==> config.mk <==
export PLATFORM = ihp-sg13g2
export DESIGN_NAME = gpio_pin_ctrl
export DESIGN_NICKNAME = d
export VERILOG_FILES = /design/src/rtl/gpio_pkg.sv /design/src/rtl/gpio_pin_filter.sv /design/src/rtl/gpio_pin_ctrl.sv
export SDC_FILE = /design/constraint.sdc
export NUM_CORES = 1
export LEC_CHECK = 0
export BUFFER_PORTS_ARGS = -buffer_cell sg13g2_buf_2
export CORE_ASPECT_RATIO = 0.7
export CORE_MARGIN = 20
export CORE_UTILIZATION = 50
export CTS_BUF_LIST = sg13g2_buf_8
export CTS_CLUSTER_SIZE = 5
export DETAILED_ROUTE_END_ITERATION = 6
export PLACE_DENSITY = 0.68
export SLEW_MARGIN = 20
export SYNTH_ARGS = -nofsm -noshare
export SYNTH_HDL_FRONTEND = slang
export SYNTH_SLANG_ARGS = --single-unit
==> constraint.sdc <==
create_clock -name pclk -period 1.4 [get_ports pclk]
set_input_delay 0.07 -clock pclk [delete_from_list [all_inputs] [get_ports pclk]]
set_output_delay 0.07 -clock pclk [all_outputs]
set_load 0.02 [all_outputs]
==> src/rtl/gpio_pkg.sv <==
// rtl/gpio_pkg.sv - register map constants shared by the GPIO pin controller
package gpio_pkg;

  localparam int GPIO_ADDR_W = 3;

  typedef logic [GPIO_ADDR_W-1:0] gpio_addr_t;

  localparam gpio_addr_t GPIO_DIR      = 3'd0;
  localparam gpio_addr_t GPIO_OUT      = 3'd1;
  localparam gpio_addr_t GPIO_IN       = 3'd2;
  localparam gpio_addr_t GPIO_RISE_EN  = 3'd3;
  localparam gpio_addr_t GPIO_FALL_EN  = 3'd4;
  localparam gpio_addr_t GPIO_STATUS   = 3'd5;
  localparam gpio_addr_t GPIO_DB_LIMIT = 3'd6;

endpackage

==> src/rtl/gpio_pin_filter.sv <==
// rtl/gpio_pin_filter.sv - one pin: input synchroniser, debounce counter, edge pulses
module gpio_pin_filter
  import gpio_pkg::*;
#(
  parameter int SYNC_STAGES = 2,
  parameter int DB_WIDTH    = 8
) (
  input  logic                pclk,
  input  logic                p_reset,
  input  logic                pin_raw,
  input  logic [DB_WIDTH-1:0] db_limit,
  output logic                stable,
  output logic                rise,
  output logic                fall
);

  logic [SYNC_STAGES-1:0] sync_q;
  logic [DB_WIDTH-1:0]    cnt_q;
  logic                   stable_q;
  logic                   sync;
  logic                   accept;

  assign sync   = sync_q[SYNC_STAGES-1];
  // >= rather than == so that lowering the limit under a running count
  // accepts on the next cycle instead of waiting for a wrap
  assign accept = (sync != stable_q) && (cnt_q >= db_limit);
  assign rise   = accept & sync;
  assign fall   = accept & ~sync;
  assign stable = stable_q;

  // Synchronise the pad, then accept a new level once it has differed from
  // the stable value for db_limit+1 consecutive cycles
  always_ff @(posedge pclk) begin
    if (p_reset) begin
      sync_q   <= '0;
      cnt_q    <= '0;
      stable_q <= 1'b0;
    end else begin
      sync_q <= {sync_q[SYNC_STAGES-2:0], pin_raw};
      if (sync == stable_q) begin
        cnt_q <= '0;
      end else if (accept) begin
        stable_q <= sync;
        cnt_q    <= '0;
      end else begin
        cnt_q <= cnt_q + DB_WIDTH'(1);
      end
    end
  end

endmodule

==> src/rtl/gpio_pin_ctrl.sv <==
// rtl/gpio_pin_ctrl.sv - parametrised GPIO controller with debounce and edge interrupts
module gpio_pin_ctrl
  import gpio_pkg::*;
#(
  parameter int DATA_WIDTH  = 16,
  parameter int SYNC_STAGES = 2,
  parameter int DB_WIDTH    = 8,
  parameter int DB_RESET    = 4
) (
  input  logic                   pclk,
  input  logic                   p_reset,
  input  logic                   reg_wr,
  input  logic [GPIO_ADDR_W-1:0] reg_addr,
  input  logic [DATA_WIDTH-1:0]  reg_wdata,
  output logic [DATA_WIDTH-1:0]  reg_rdata,
  input  logic [DATA_WIDTH-1:0]  gpio_pin_in,
  output logic [DATA_WIDTH-1:0]  gpio_pin_out,
  output logic [DATA_WIDTH-1:0]  n_gpio_pin_oe,
  output logic                   irq
);

  logic [DATA_WIDTH-1:0] dir_q;
  logic [DATA_WIDTH-1:0] out_q;
  logic [DATA_WIDTH-1:0] rise_en_q;
  logic [DATA_WIDTH-1:0] fall_en_q;
  logic [DATA_WIDTH-1:0] status_q;
  logic [DB_WIDTH-1:0]   db_limit_q;
  logic                  irq_q;

  logic [DATA_WIDTH-1:0] in_stable;
  logic [DATA_WIDTH-1:0] rise_vec;
  logic [DATA_WIDTH-1:0] fall_vec;
  logic [DATA_WIDTH-1:0] status_set;
  logic [DATA_WIDTH-1:0] status_clr;

  for (genvar i = 0; i < DATA_WIDTH; i++) begin : g_pin
    gpio_pin_filter #(
      .SYNC_STAGES (SYNC_STAGES),
      .DB_WIDTH    (DB_WIDTH)
    ) u_filter (
      .pclk     (pclk),
      .p_reset  (p_reset),
      .pin_raw  (gpio_pin_in[i]),
      .db_limit (db_limit_q),
      .stable   (in_stable[i]),
      .rise     (rise_vec[i]),
      .fall     (fall_vec[i])
    );
  end

  assign status_set = (rise_vec & rise_en_q) | (fall_vec & fall_en_q);
  assign status_clr = (reg_wr && (reg_addr == GPIO_STATUS)) ? reg_wdata : '0;

  assign n_gpio_pin_oe = ~dir_q;
  assign gpio_pin_out  = out_q;
  assign irq           = irq_q;

  // Register writes, sticky status (a new edge beats a same-cycle clear) and irq
  always_ff @(posedge pclk) begin
    if (p_reset) begin
      dir_q      <= '0;
      out_q      <= '0;
      rise_en_q  <= '0;
      fall_en_q  <= '0;
      status_q   <= '0;
      db_limit_q <= DB_WIDTH'(DB_RESET);
      irq_q      <= 1'b0;
    end else begin
      if (reg_wr) begin
        case (reg_addr)
          GPIO_DIR:      dir_q      <= reg_wdata;
          GPIO_OUT:      out_q      <= reg_wdata;
          GPIO_RISE_EN:  rise_en_q  <= reg_wdata;
          GPIO_FALL_EN:  fall_en_q  <= reg_wdata;
          GPIO_DB_LIMIT: db_limit_q <= DB_WIDTH'(reg_wdata);
          default: ;
        endcase
      end
      status_q <= (status_q & ~status_clr) | status_set;
      irq_q    <= |status_q;
    end
  end

  // Read mux; IN returns the debounced levels, unused addresses read zero
  always_comb begin
    reg_rdata = '0;
    case (reg_addr)
      GPIO_DIR:      reg_rdata = dir_q;
      GPIO_OUT:      reg_rdata = out_q;
      GPIO_IN:       reg_rdata = in_stable;
      GPIO_RISE_EN:  reg_rdata = rise_en_q;
      GPIO_FALL_EN:  reg_rdata = fall_en_q;
      GPIO_STATUS:   reg_rdata = status_q;
      GPIO_DB_LIMIT: reg_rdata = DATA_WIDTH'(db_limit_q);
      default:       reg_rdata = '0;
    endcase
  end

endmodule
-- Yosys cells after proc, flatten, opt, wreduce, memory -nomap -nowiden
Index checks and enable logic that the tools add are counted.
- equality and inequality tests: 38
- reductions and logical operators: 56
- order comparisons: 16
- multiplexer cells: 2
- bitwise operators: 71
- $add $sub $neg: 16
- operators with widths (operator ; count):
    $add A8 B1 Y8 const B ; 16
    $ge A8 B8 Y1 ; 16
    $pmux W16 S7 ; 1
    $and A16 B16 Y16 ; 3
    $reduce_or A3 Y1 ; 16
    $reduce_and A2 Y1 ; 21
    $and A1 B1 Y1 ; 32
    $not A1 Y1 ; 32
    $not A16 Y16 ; 2
    $or A16 B16 Y16 ; 2
    $logic_and A1 B1 Y1 ; 17
    $eq A1 B1 Y1 ; 16
    $mux W16 ; 1
    $ne A1 B1 Y1 ; 16
    $reduce_or A16 Y1 ; 1
    $eq A3 B3 Y1 const B ; 3
    $eq A3 B2 Y1 const B ; 2
    $eq A3 B1 Y1 const B ; 1
    $logic_not A3 Y1 ; 1
- register bits after elaboration: 265
- output and inout bits: 49

-- Longest topological paths before layout
Gate-level depths: netlist of run 1.
- depth in word-level cells: 6
- depth in mapped cells: 10

-- By module
Synthesis of run 1 repeated with hierarchy kept, for this count alone.
- cells, all modules: 1772
- area, all modules: 28840.2 um^2
- modules (own cells, without submodules) (module ; sequential area each (um^2) ; cells an instance ; area each (um^2) ; instances):
    gpio_pin_filter ; 538.9 ; 76 ; 1251.9 ; 16
    gpio_pin_ctrl ; 4360.0 ; 556 ; 8809.2 ; 1

-- Worst setup path before layout of run 1
No wires, ideal clock.
- kind: reg2reg
- from: register db_limit_q[2]
- to: register g_pin[5].u_filter.cnt_q[5]
- arrival time: 1055 ps
- setup time: 120 ps
- buffers on the path: 2
- stages on the path, launching flop included: 9
- slack: 225 ps
- path through: dfrbpq_1 buf_16 xor2_1 a221oi_1 a221oi_1 nor3_2 or4_1 buf_8 nor2_2
- longest elaborated chain between the ends: 3
- RTL lines (element ; RTL line ; RTL):
    from (decl) ; gpio_pin_ctrl.sv:27 ; logic [DB_WIDTH-1:0] db_limit_q;
    from (signal assigned) ; gpio_pin_ctrl.sv:66 ; db_limit_q <= DB_WIDTH'(DB_RESET);
    from (signal assigned) ; gpio_pin_ctrl.sv:75 ; GPIO_DB_LIMIT: db_limit_q <= DB_WIDTH'(reg_wdata);
    $ge A8 B8 Y1 ; gpio_pin_filter.sv:26 ; assign accept = (sync != stable_q) && (cnt_q >= db_limit);
    $logic_and A1 B1 Y1 ; gpio_pin_filter.sv:26 ;
    $reduce_or A3 Y1 (no line) ; - ;
    to (signal assigned) ; gpio_pin_filter.sv:46 ; cnt_q <= cnt_q + DB_WIDTH'(1);
    to (decl) ; gpio_pin_filter.sv:18 ; logic [DB_WIDTH-1:0] cnt_q;
No other way between the ends.
A chain may end at the register's enable or synchronous reset.

-- Final worst setup path of run 1
- from: register db_limit_q[4]
- to: register status_q[12]
- longest elaborated chain between the ends: 6
- elaborated cells between the ends (all ways): 8
- RTL lines (element ; RTL line ; RTL):
    $ge A8 B8 Y1 (*) ; gpio_pin_filter.sv:26 ;
    $logic_and A1 B1 Y1 (*) ; gpio_pin_filter.sv:26 ;
    $and A1 B1 Y1, on equally long branches ; gpio_pin_filter.sv:27, gpio_pin_filter.sv:28 ;
    $and A16 B16 Y16 ; gpio_pin_ctrl.sv:51 ; assign status_set = (rise_vec & rise_en_q) | (fall_vec & fall_en_q);
    $or A16 B16 Y16 (*) ; gpio_pin_ctrl.sv:51 ;
    $or A16 B16 Y16 (*) ; gpio_pin_ctrl.sv:79 ; status_q <= (status_q & ~status_clr) | status_set;
    to (signal assigned) ; gpio_pin_ctrl.sv:79 ;
    to (decl) ; gpio_pin_ctrl.sv:26 ; logic [DATA_WIDTH-1:0] status_q;
Mark *: on every way between the ends. The rest lies on a longest branch, timed or not.

==> impl_summary.txt, run 1 <==
----------------------------------------------------
[Finish]
  Antenna diode count ... 0
  Layout Utilization ... 61.3%
  Area growth, synth to finish ... 19.7%
  Net count, final ... 2228
  Most frequent cells in the layout ... tiehi, dfrbpq_1, nand2_1
  Share of cells above drive strength 1 ... between 10% and 20%
  Most common cell after layout, fill and taps aside ... tiehi

[Power]
  Max VDD drop ... 20.2 mV
  Leakage ... around 1.4 µW
  Total internal power ... 14100 µW
  Total net switching power ... 2640 µW
  Fraction of power spent switching nets ... between 10% and 20%
  PwrDens ... approximately 520 nW/µm²
  Fraction of power consumed by combinational cells ... between 4 and 5%
  Overall power after layout ... about 17000 µW
  Seq pwr share ... between 60 and 70%
  Clock network power share ... 33.2%

[Synth]
  Cell area after synthesis ... 26600 µm²
  Share of the synthesized area in the top cell type ... 48.8%
  Top cells by area in the synthesized netlist ... dfrbpq_1, nand2_1, xnor2_1, nor2_1, a21oi_1
  Mean cell area of the mapped netlist ... 15.7 µm²
  Yosys synthesis warning count ... 1
  Sequential area share after synthesis ... 48.8%
  Synth area leader ... dfrbpq_1
  Cell count after synthesis ... roughly 1700
  Number of distinct library cell variants in the gate-level netlist after synthesis ... 36
  Synthesized flop and latch total ... 265

[CTS]
  Clock transition time at the flip-flop clock pins of the worst setup and hold paths ... 30 ps
  Number of buffers between clock root and the deepest sink ... 3
  Clock tree from TritonCTS ... built
  Clk Latency, worst-skew pair ... 300 ps
  Clk sinks ... 265
  Clock H-tree levels ... 3
  Total CTS buffers ... 62
  Clock tree root buffer cell ... buf_8

[Detailed routing]
  DR DRC count ... 0
  Avg Vias per Cell ... approximately 5.6
  Vias after detailed routing ... 12200
  First-pass detailed-route iteration total ... 5
  Routed wire length ... 53.6 mm
  Iter 0 DRT Violations ... 632
  WL/cell ... between 20 and 25 µm
  Final ANT Viol Nets ... 0

[Critical path]
  Data arrival, critical path ... 1490 ps
  Depth of the worst register-to-register path ... 10
  Startpoint Class ... register
  Critical Path RT ... 1570 ps
  Category of the critical setup timing path ... reg2reg
  Critical Path Start ... db_limit_q[4]$_SDFFE_PP0P_
  Origin of the critical flop-to-flop path ... db_limit_q[4]$_SDFFE_PP0P_
  Register-to-register setup slack ... between 70 and 80 ps
  Sort of element at the end of the critical path ... register
  Capturing point of the worst reg2reg path ... status_q[12]$_SDFF_PP0_
  Worst setup endpoint ... status_q[12]$_SDFF_PP0_
  Critical path peak fanout ... 8

[Floorplanning]
  Row cnt ... 50
  I/O pin count ... 87
  Core Box Area ... 52000 µm²
  Number of well taps ... 0
  Die area ... 73500 µm²
  Effective utilization at floorplan ... 51.2%
  Die outline width ... 316 µm
  Die Y ... 233 µm

[Run status]
  Outcome ... completed

[Place]
  Count of buffers from port buffering ... 86
  Detailed Place HPWL ... 41.5 mm
  Final RePlAce weighted congestion ... 0.491

[Hold path]
  Path type of the worst min-delay path ... in2reg
  Hold Crit Depth ... 3

[STA]
  Count of endpoints failing hold in the final timing report ... 0
  Setup skew after layout ... 12.0 ps
  Achievable Freq ... 754 MHz
  Finish-stage setup viols ... 0
  Slew headroom ... 88.7%
  Max-slew violation total from the final report ... 0
  Pins over their fanout limit ... 0
  Period minus WS final ... 1330 ps
  Transition at the pin with the smallest max-transition slack ... 282 ps
  Fin crit share ... 94.7%

[Global routing]
  Wire length of the first global-routing pass ... 83.8 mm
  Number of antenna violations at the first check in global routing ... 0
  Grt total ovfl ... 0
  Number of global-route vias before repair ... 12500
  Combined global-route utilization of all metal layers ... 9.53%
  Largest net degree at the start of global routing ... 9

[Flow run]
  Max-cap violations ... 0

----------------------------------------------------
[flip-flops by register name (all words and copies together) (netlist names)]
| register | count |
|---|---|
| rise_en_q | 16 |
| db_limit_q | 8 |
| status_q | 16 |
| fall_en_q | 16 |
| g_pin.u_filter.stable | 16 |
| dir_q | 16 |
| irq | 1 |
| gpio_pin_out | 16 |
| g_pin.u_filter.sync_q | 32 |
| g_pin.u_filter.cnt_q | 128 |
[per-layer routing]
layer	routed length [µm]	global-route usage (%)	vias to the layer above
Metal1	-	-	6520
Metal2	26800	21.9	5421
Metal3	24900	16.5	261
Metal4	1780	0.219	4
Metal5	27	0	-
[cell families (layout without fill, tap and decap cells)]
| logic type | Yosys count | in the layout | synth area share [%] |
|---|---|---|---|
| mux | 37 | 37 | 2.82 |
| flops | 265 | 265 | 48.8 |
| simple gates | 732 | 732 | 23.4 |
| xor+xnor | 121 | 121 | 6.60 |
| other cells | 1 | 265 | 0.0273 |
| buf+inv | 221 | 459 | 6.83 |
| compound gates | 312 | 312 | 11.5 |
[critical path, cell delays in order (launching register included)]
cell and delay, ps:
dfrbpq_2 200, buf_2 100, buf_8 90, nor2b_1 90, a221oi_1 60, a21o_1 130
o21ai_1 190, buf_2 140, buf_1 70, nand2_1 50, a21oi_1 70
[layout make-up]
class                           instances  area [µm²]
Clock buffer                           65        1530
Tie cell                              265        1920
Timing Repair Buffer                  276        2930
Sequential cell                       265       13000
Fill cell                            2754       20100
Multi-Input combinational cell       1202       11800
Inverter                              118         648
[worst min-delay path by stage]
stage | startpoint | to | slack (ps)
floorplan | gpio_pin_in[0] | g_pin[0].u_filter.sync_q[0]$_SDFF_PP0_ | 160
global placement | gpio_pin_in[15] | g_pin[15].u_filter.sync_q[0]$_SDFF_PP0_ | 220
detailed placement | gpio_pin_in[15] | g_pin[15].u_filter.sync_q[0]$_SDFF_PP0_ | 220
CTS | reg_wdata[3] | fall_en_q[3]$_SDFFE_PP0P_ | 4
global route | reg_wdata[3] | fall_en_q[3]$_SDFFE_PP0P_ | 3
finish | reg_wdata[3] | rise_en_q[3]$_SDFFE_PP0P_ | 30
[per-stage QoR]
| stage | setup TNS, ps | cells | hold WS, ps | cell area, µm² | setup WS [ps] |
|---|---|---|---|---|---|
| CTS | 0 | 2184 | 3.89 | 31700 | 6.14 |
| detailed placement | -272 | 2088 | 224 | 29600 | -42.2 |
| global route | -85.3 | 2191 | 2.51 | 31800 | -30.6 |
| finish | 0 | 2191 | 34.1 | 31800 | 74.2 |
| floorplan | 0 | 1953 | 160 | 28500 | 225 |
| global placement | -341 | 2088 | 223 | 29600 | -50.2 |
[Yosys cell counts]
cell type,number
a21o_1,4
a21oi_1,118
a21oi_2,1
a221oi_1,17
a22oi_1,72
and2_1,7
and3_1,7
buf_1,45
buf_16,3
buf_2,35
buf_4,9
buf_8,11
dfrbpq_1,265
inv_1,116
inv_2,2
mux2_1,33
mux4_1,4
nand2_1,218
nand2b_1,88
nand3_1,45
nand3b_1,19
nand4_1,21
nor2_1,152
nor2_2,8
nor2b_1,118
nor2b_2,1
nor3_1,4
nor3_2,5
nor4_1,5
o21ai_1,100
or2_1,22
or3_1,11
or4_1,1
tiehi,1
xnor2_1,95
xor2_1,26
[what timing repair did]
item | in CTS | in global routing
setup buffers | 1 | 7
setup endpoints to repair | 13 | 115
gates resized for setup | 5 | 19
endpoints found under the hold margin | 68 | 0
pin swaps | 1 | 16
hold buffers | 30 | 0
[power by group through the flow]
stage          Clock (µW)  Combinational, µW  Sequential, µW
6_report             5540                747           10400
5_1_grt              5960                826           10400
4_1_cts              5620                724           10400
3_5_place_dp            0                670           10500
3_3_place_gp            0                663           10500
2_1_floorplan           0                454           10500
(Power assumes the default switching activity.)
==> run 2: changes to the inputs <==
- CORE_MARGIN: 20 -> 30
==> run 2 against run 1 <==
  * Core utilization decreased by 0.26 points
  * Sequential cell count unchanged
  * Total power about the same
  * Non-clock buffer count unchanged
  * Register-to-register slack about the same
  * Largest power group unchanged
==> impl_summary.txt, run 2 (synthesis results as in run 1) <==
----------------------------------------------------
[CTS]
  Clock transition time at the flip-flop clock pins of the worst setup and hold paths ... around 30 ps
  Clock tree from TritonCTS ... built
  Total CTS buffers ... 62
  Number of buffers between clock root and the deepest sink ... 3
  Clock H-tree levels ... 3
  Clk sinks ... 265
  Clock tree root buffer cell ... buf_8
  Clk Latency, worst-skew pair ... roughly 300 ps

[STA]
  Transition at the pin with the smallest max-transition slack ... roughly 270 ps
  Period minus WS final ... 1320 ps
  Fin crit share ... 94.0%
  Finish-stage setup viols ... 0
  Count of endpoints failing hold in the final timing report ... 0
  Achievable Freq ... 760 MHz
  Setup skew after layout ... approximately 13 ps
  Pins over their fanout limit ... 0
  Slew headroom ... 89.4%
  Setup repair after global routing missed its margin ... true
  Max-slew violation total from the final report ... 0

[Run status]
  Outcome ... completed

[Finish]
  Area used by sequential logic in the layout ... 13000 µm²
  Area growth, synth to finish ... 19.2%
  Fill cell instance count of the final layout ... 2721
  Largest registers in the final layout ... g_pin.u_filter.cnt_q: 128 flops, g_pin.u_filter.sync_q: 32 flops
  Max reg flops ... approximately 130
  Antenna diode count ... 0
  Most common cell after layout, fill and taps aside ... tiehi
  Share of cells above drive strength 1 ... 10.8%
  Net count, final ... between 2000 and 2500
  Non-filler instance count after layout ... 2191
  Total area of multi-input combinational cells ... 11800 µm²
  Most frequent cells in the layout ... tiehi, dfrbpq_1, nand2_1
  Largest register by flop count ... g_pin.u_filter.cnt_q

[Place]
  Count of buffers from port buffering ... 86
  Cell Count Post-Placement ... 2093
  Detailed Place HPWL ... roughly 42 mm
  Final RePlAce weighted congestion ... around 0.5

[Power]
  Max VDD drop ... 17.0 mV
  Leakage ... 1.43 µW
  Overall power after layout ... 16700 µW
  PwrDens ... 528 nW/µm²

[Critical path]
  Data arrival, critical path ... 1490 ps
  Sort of element at the end of the critical path ... register
  Category of the critical setup timing path ... reg2reg
  Critical Path RT ... approximately 1600 ps
  Startpoint Class ... register
  Worst path max stage delay ... roughly 250 ps
  Max stage delay cell, worst path ... or3_2
  Cell-by-cell listing of the critical path ... buf_8 -> buf_8 -> xor2_1 -> nor3_2 -> a221oi_1 -> o21ai_1 -> or3_2 -> nor2_1
  Buffers plus inverters on the worst setup path ... 2
  CP delay by family, top ... simple AND/OR/NAND/NOR gates
  Critical path peak fanout ... 8
  Most prevalent standard cell on the critical path ... buf_8

[Global routing]
  Grt total ovfl ... 0
  Combined global-route utilization of all metal layers ... 8.33%
  Largest net degree at the start of global routing ... 9
  Number of antenna violations at the first check in global routing ... 0
  Wire length of the first global-routing pass ... 85.4 mm
  Number of global-route vias before repair ... 12400

[Detailed routing]
  Metal4 wire length ... 1.34 mm
  WL/cell ... 24.9 µm
  Iter 0 DRT Violations ... 477
  Vias after detailed routing ... 12200
  First-pass detailed-route iteration total ... 4
  Final ANT Viol Nets ... 0
  DR DRC count ... 0
  Routed wire length ... 54.5 mm
  Avg Vias per Cell ... ~5.6
  Metal2 layer wirelength in the final routing ... ~29 mm
  Wire length on Metal3 ... 24.1 mm

[Floorplanning]
  Die area ... 84900 µm²
  I/O pin count ... between 80 and 90
  Core Box Area ... 52000 µm²
  Row cnt ... 50
  Number of well taps ... 0
  Effective utilization at floorplan ... 51.2%
  Die Y ... approximately 250 µm
  Die outline width ... roughly 340 µm

[Hold path]
  Path type of the worst min-delay path ... in2reg

[Flow run]
  Max-cap violations ... 0

----------------------------------------------------
==> run 2: where the power goes <==
part	total, µW	switching, µW	internal [µW]
Sequential	10400	54.5	10400
Clock	5570	2170	3400
Combinational	741	442	298
==> run 2: final timing paths <==
path,start,endpoint,slack (ps),cells past startpoint
max,db_limit_q[2]$_SDFFE_PP1P_,g_pin[13].u_filter.cnt_q[3]$_SDFF_PP0_,80,8
min reg2reg,g_pin[8].u_filter.sync_q[0]$_SDFF_PP0_,g_pin[8].u_filter.sync_q[1]$_SDFF_PP0_,260,1
max reg2reg,db_limit_q[2]$_SDFFE_PP1P_,g_pin[13].u_filter.cnt_q[3]$_SDFF_PP0_,80,8
min,reg_wdata[1],fall_en_q[1]$_SDFFE_PP0P_,40,3
==> run 2: cell type report <==
| cell class | instances | share of cell area [%] |
|---|---|---|
| sequential | 265 | 41.0 |
| multi-input combinational | 1202 | 37.3 |
| timing repair buffer | 276 | 8.77 |
| tie | 265 | 6.07 |
| clock buffer | 65 | 4.84 |
| inverter | 118 | 2.04 |
==> run 2: what timing repair did <==
action                     4_1_cts  5_1_grt
hold buffers                    31        0
setup buffers                    1        2
gates resized for setup          6       32
hold endpoints to repair        78        0
pin swaps                        1       13
setup endpoints to repair       15      113
==> run 2: worst register-to-register path, delay by kind of cell (launching register included) <==
| kind | cells | stage delay (ps) |
|---|---|---|
| flops | 1 | 210 |
| compound gates | 2 | 300 |
| xor+xnor | 1 | 120 |
| buf+inv | 2 | 160 |
| simple gates | 3 | 410 |
==> run 2: per-layer routing <==
layer / GRT usage [%] / up-vias / share of wire (%)
Metal2: 20.0 / 5380 / 53
Metal1: - / 6534 / -
Metal3: 13.8 / 250 / 44
Metal4: 0.103 / 7 / 2.5
Metal5: 0.0401 / - / 0.19
==> run 2: stage by stage <==
| step | area [µm²] | setup slack [ps] | utilization (%) | setup TNS (ps) | hold WS, ps |
|---|---|---|---|---|---|
| after global placement | 29500 | -3.95 | 56.8 | -3.95 | 223 |
| after CTS | 31600 | 9.68 | 60.7 | 0 | 13.2 |
| after global routing | 31700 | -5.75 | 61.0 | -20.1 | 9.49 |
| after detailed placement | 29500 | -77.8 | 56.8 | -400 | 225 |
| final | 31700 | 83.8 | 61.0 | 0 | 41.0 |
| after floorplan | 28500 | 225 | - | 0 | 160 |
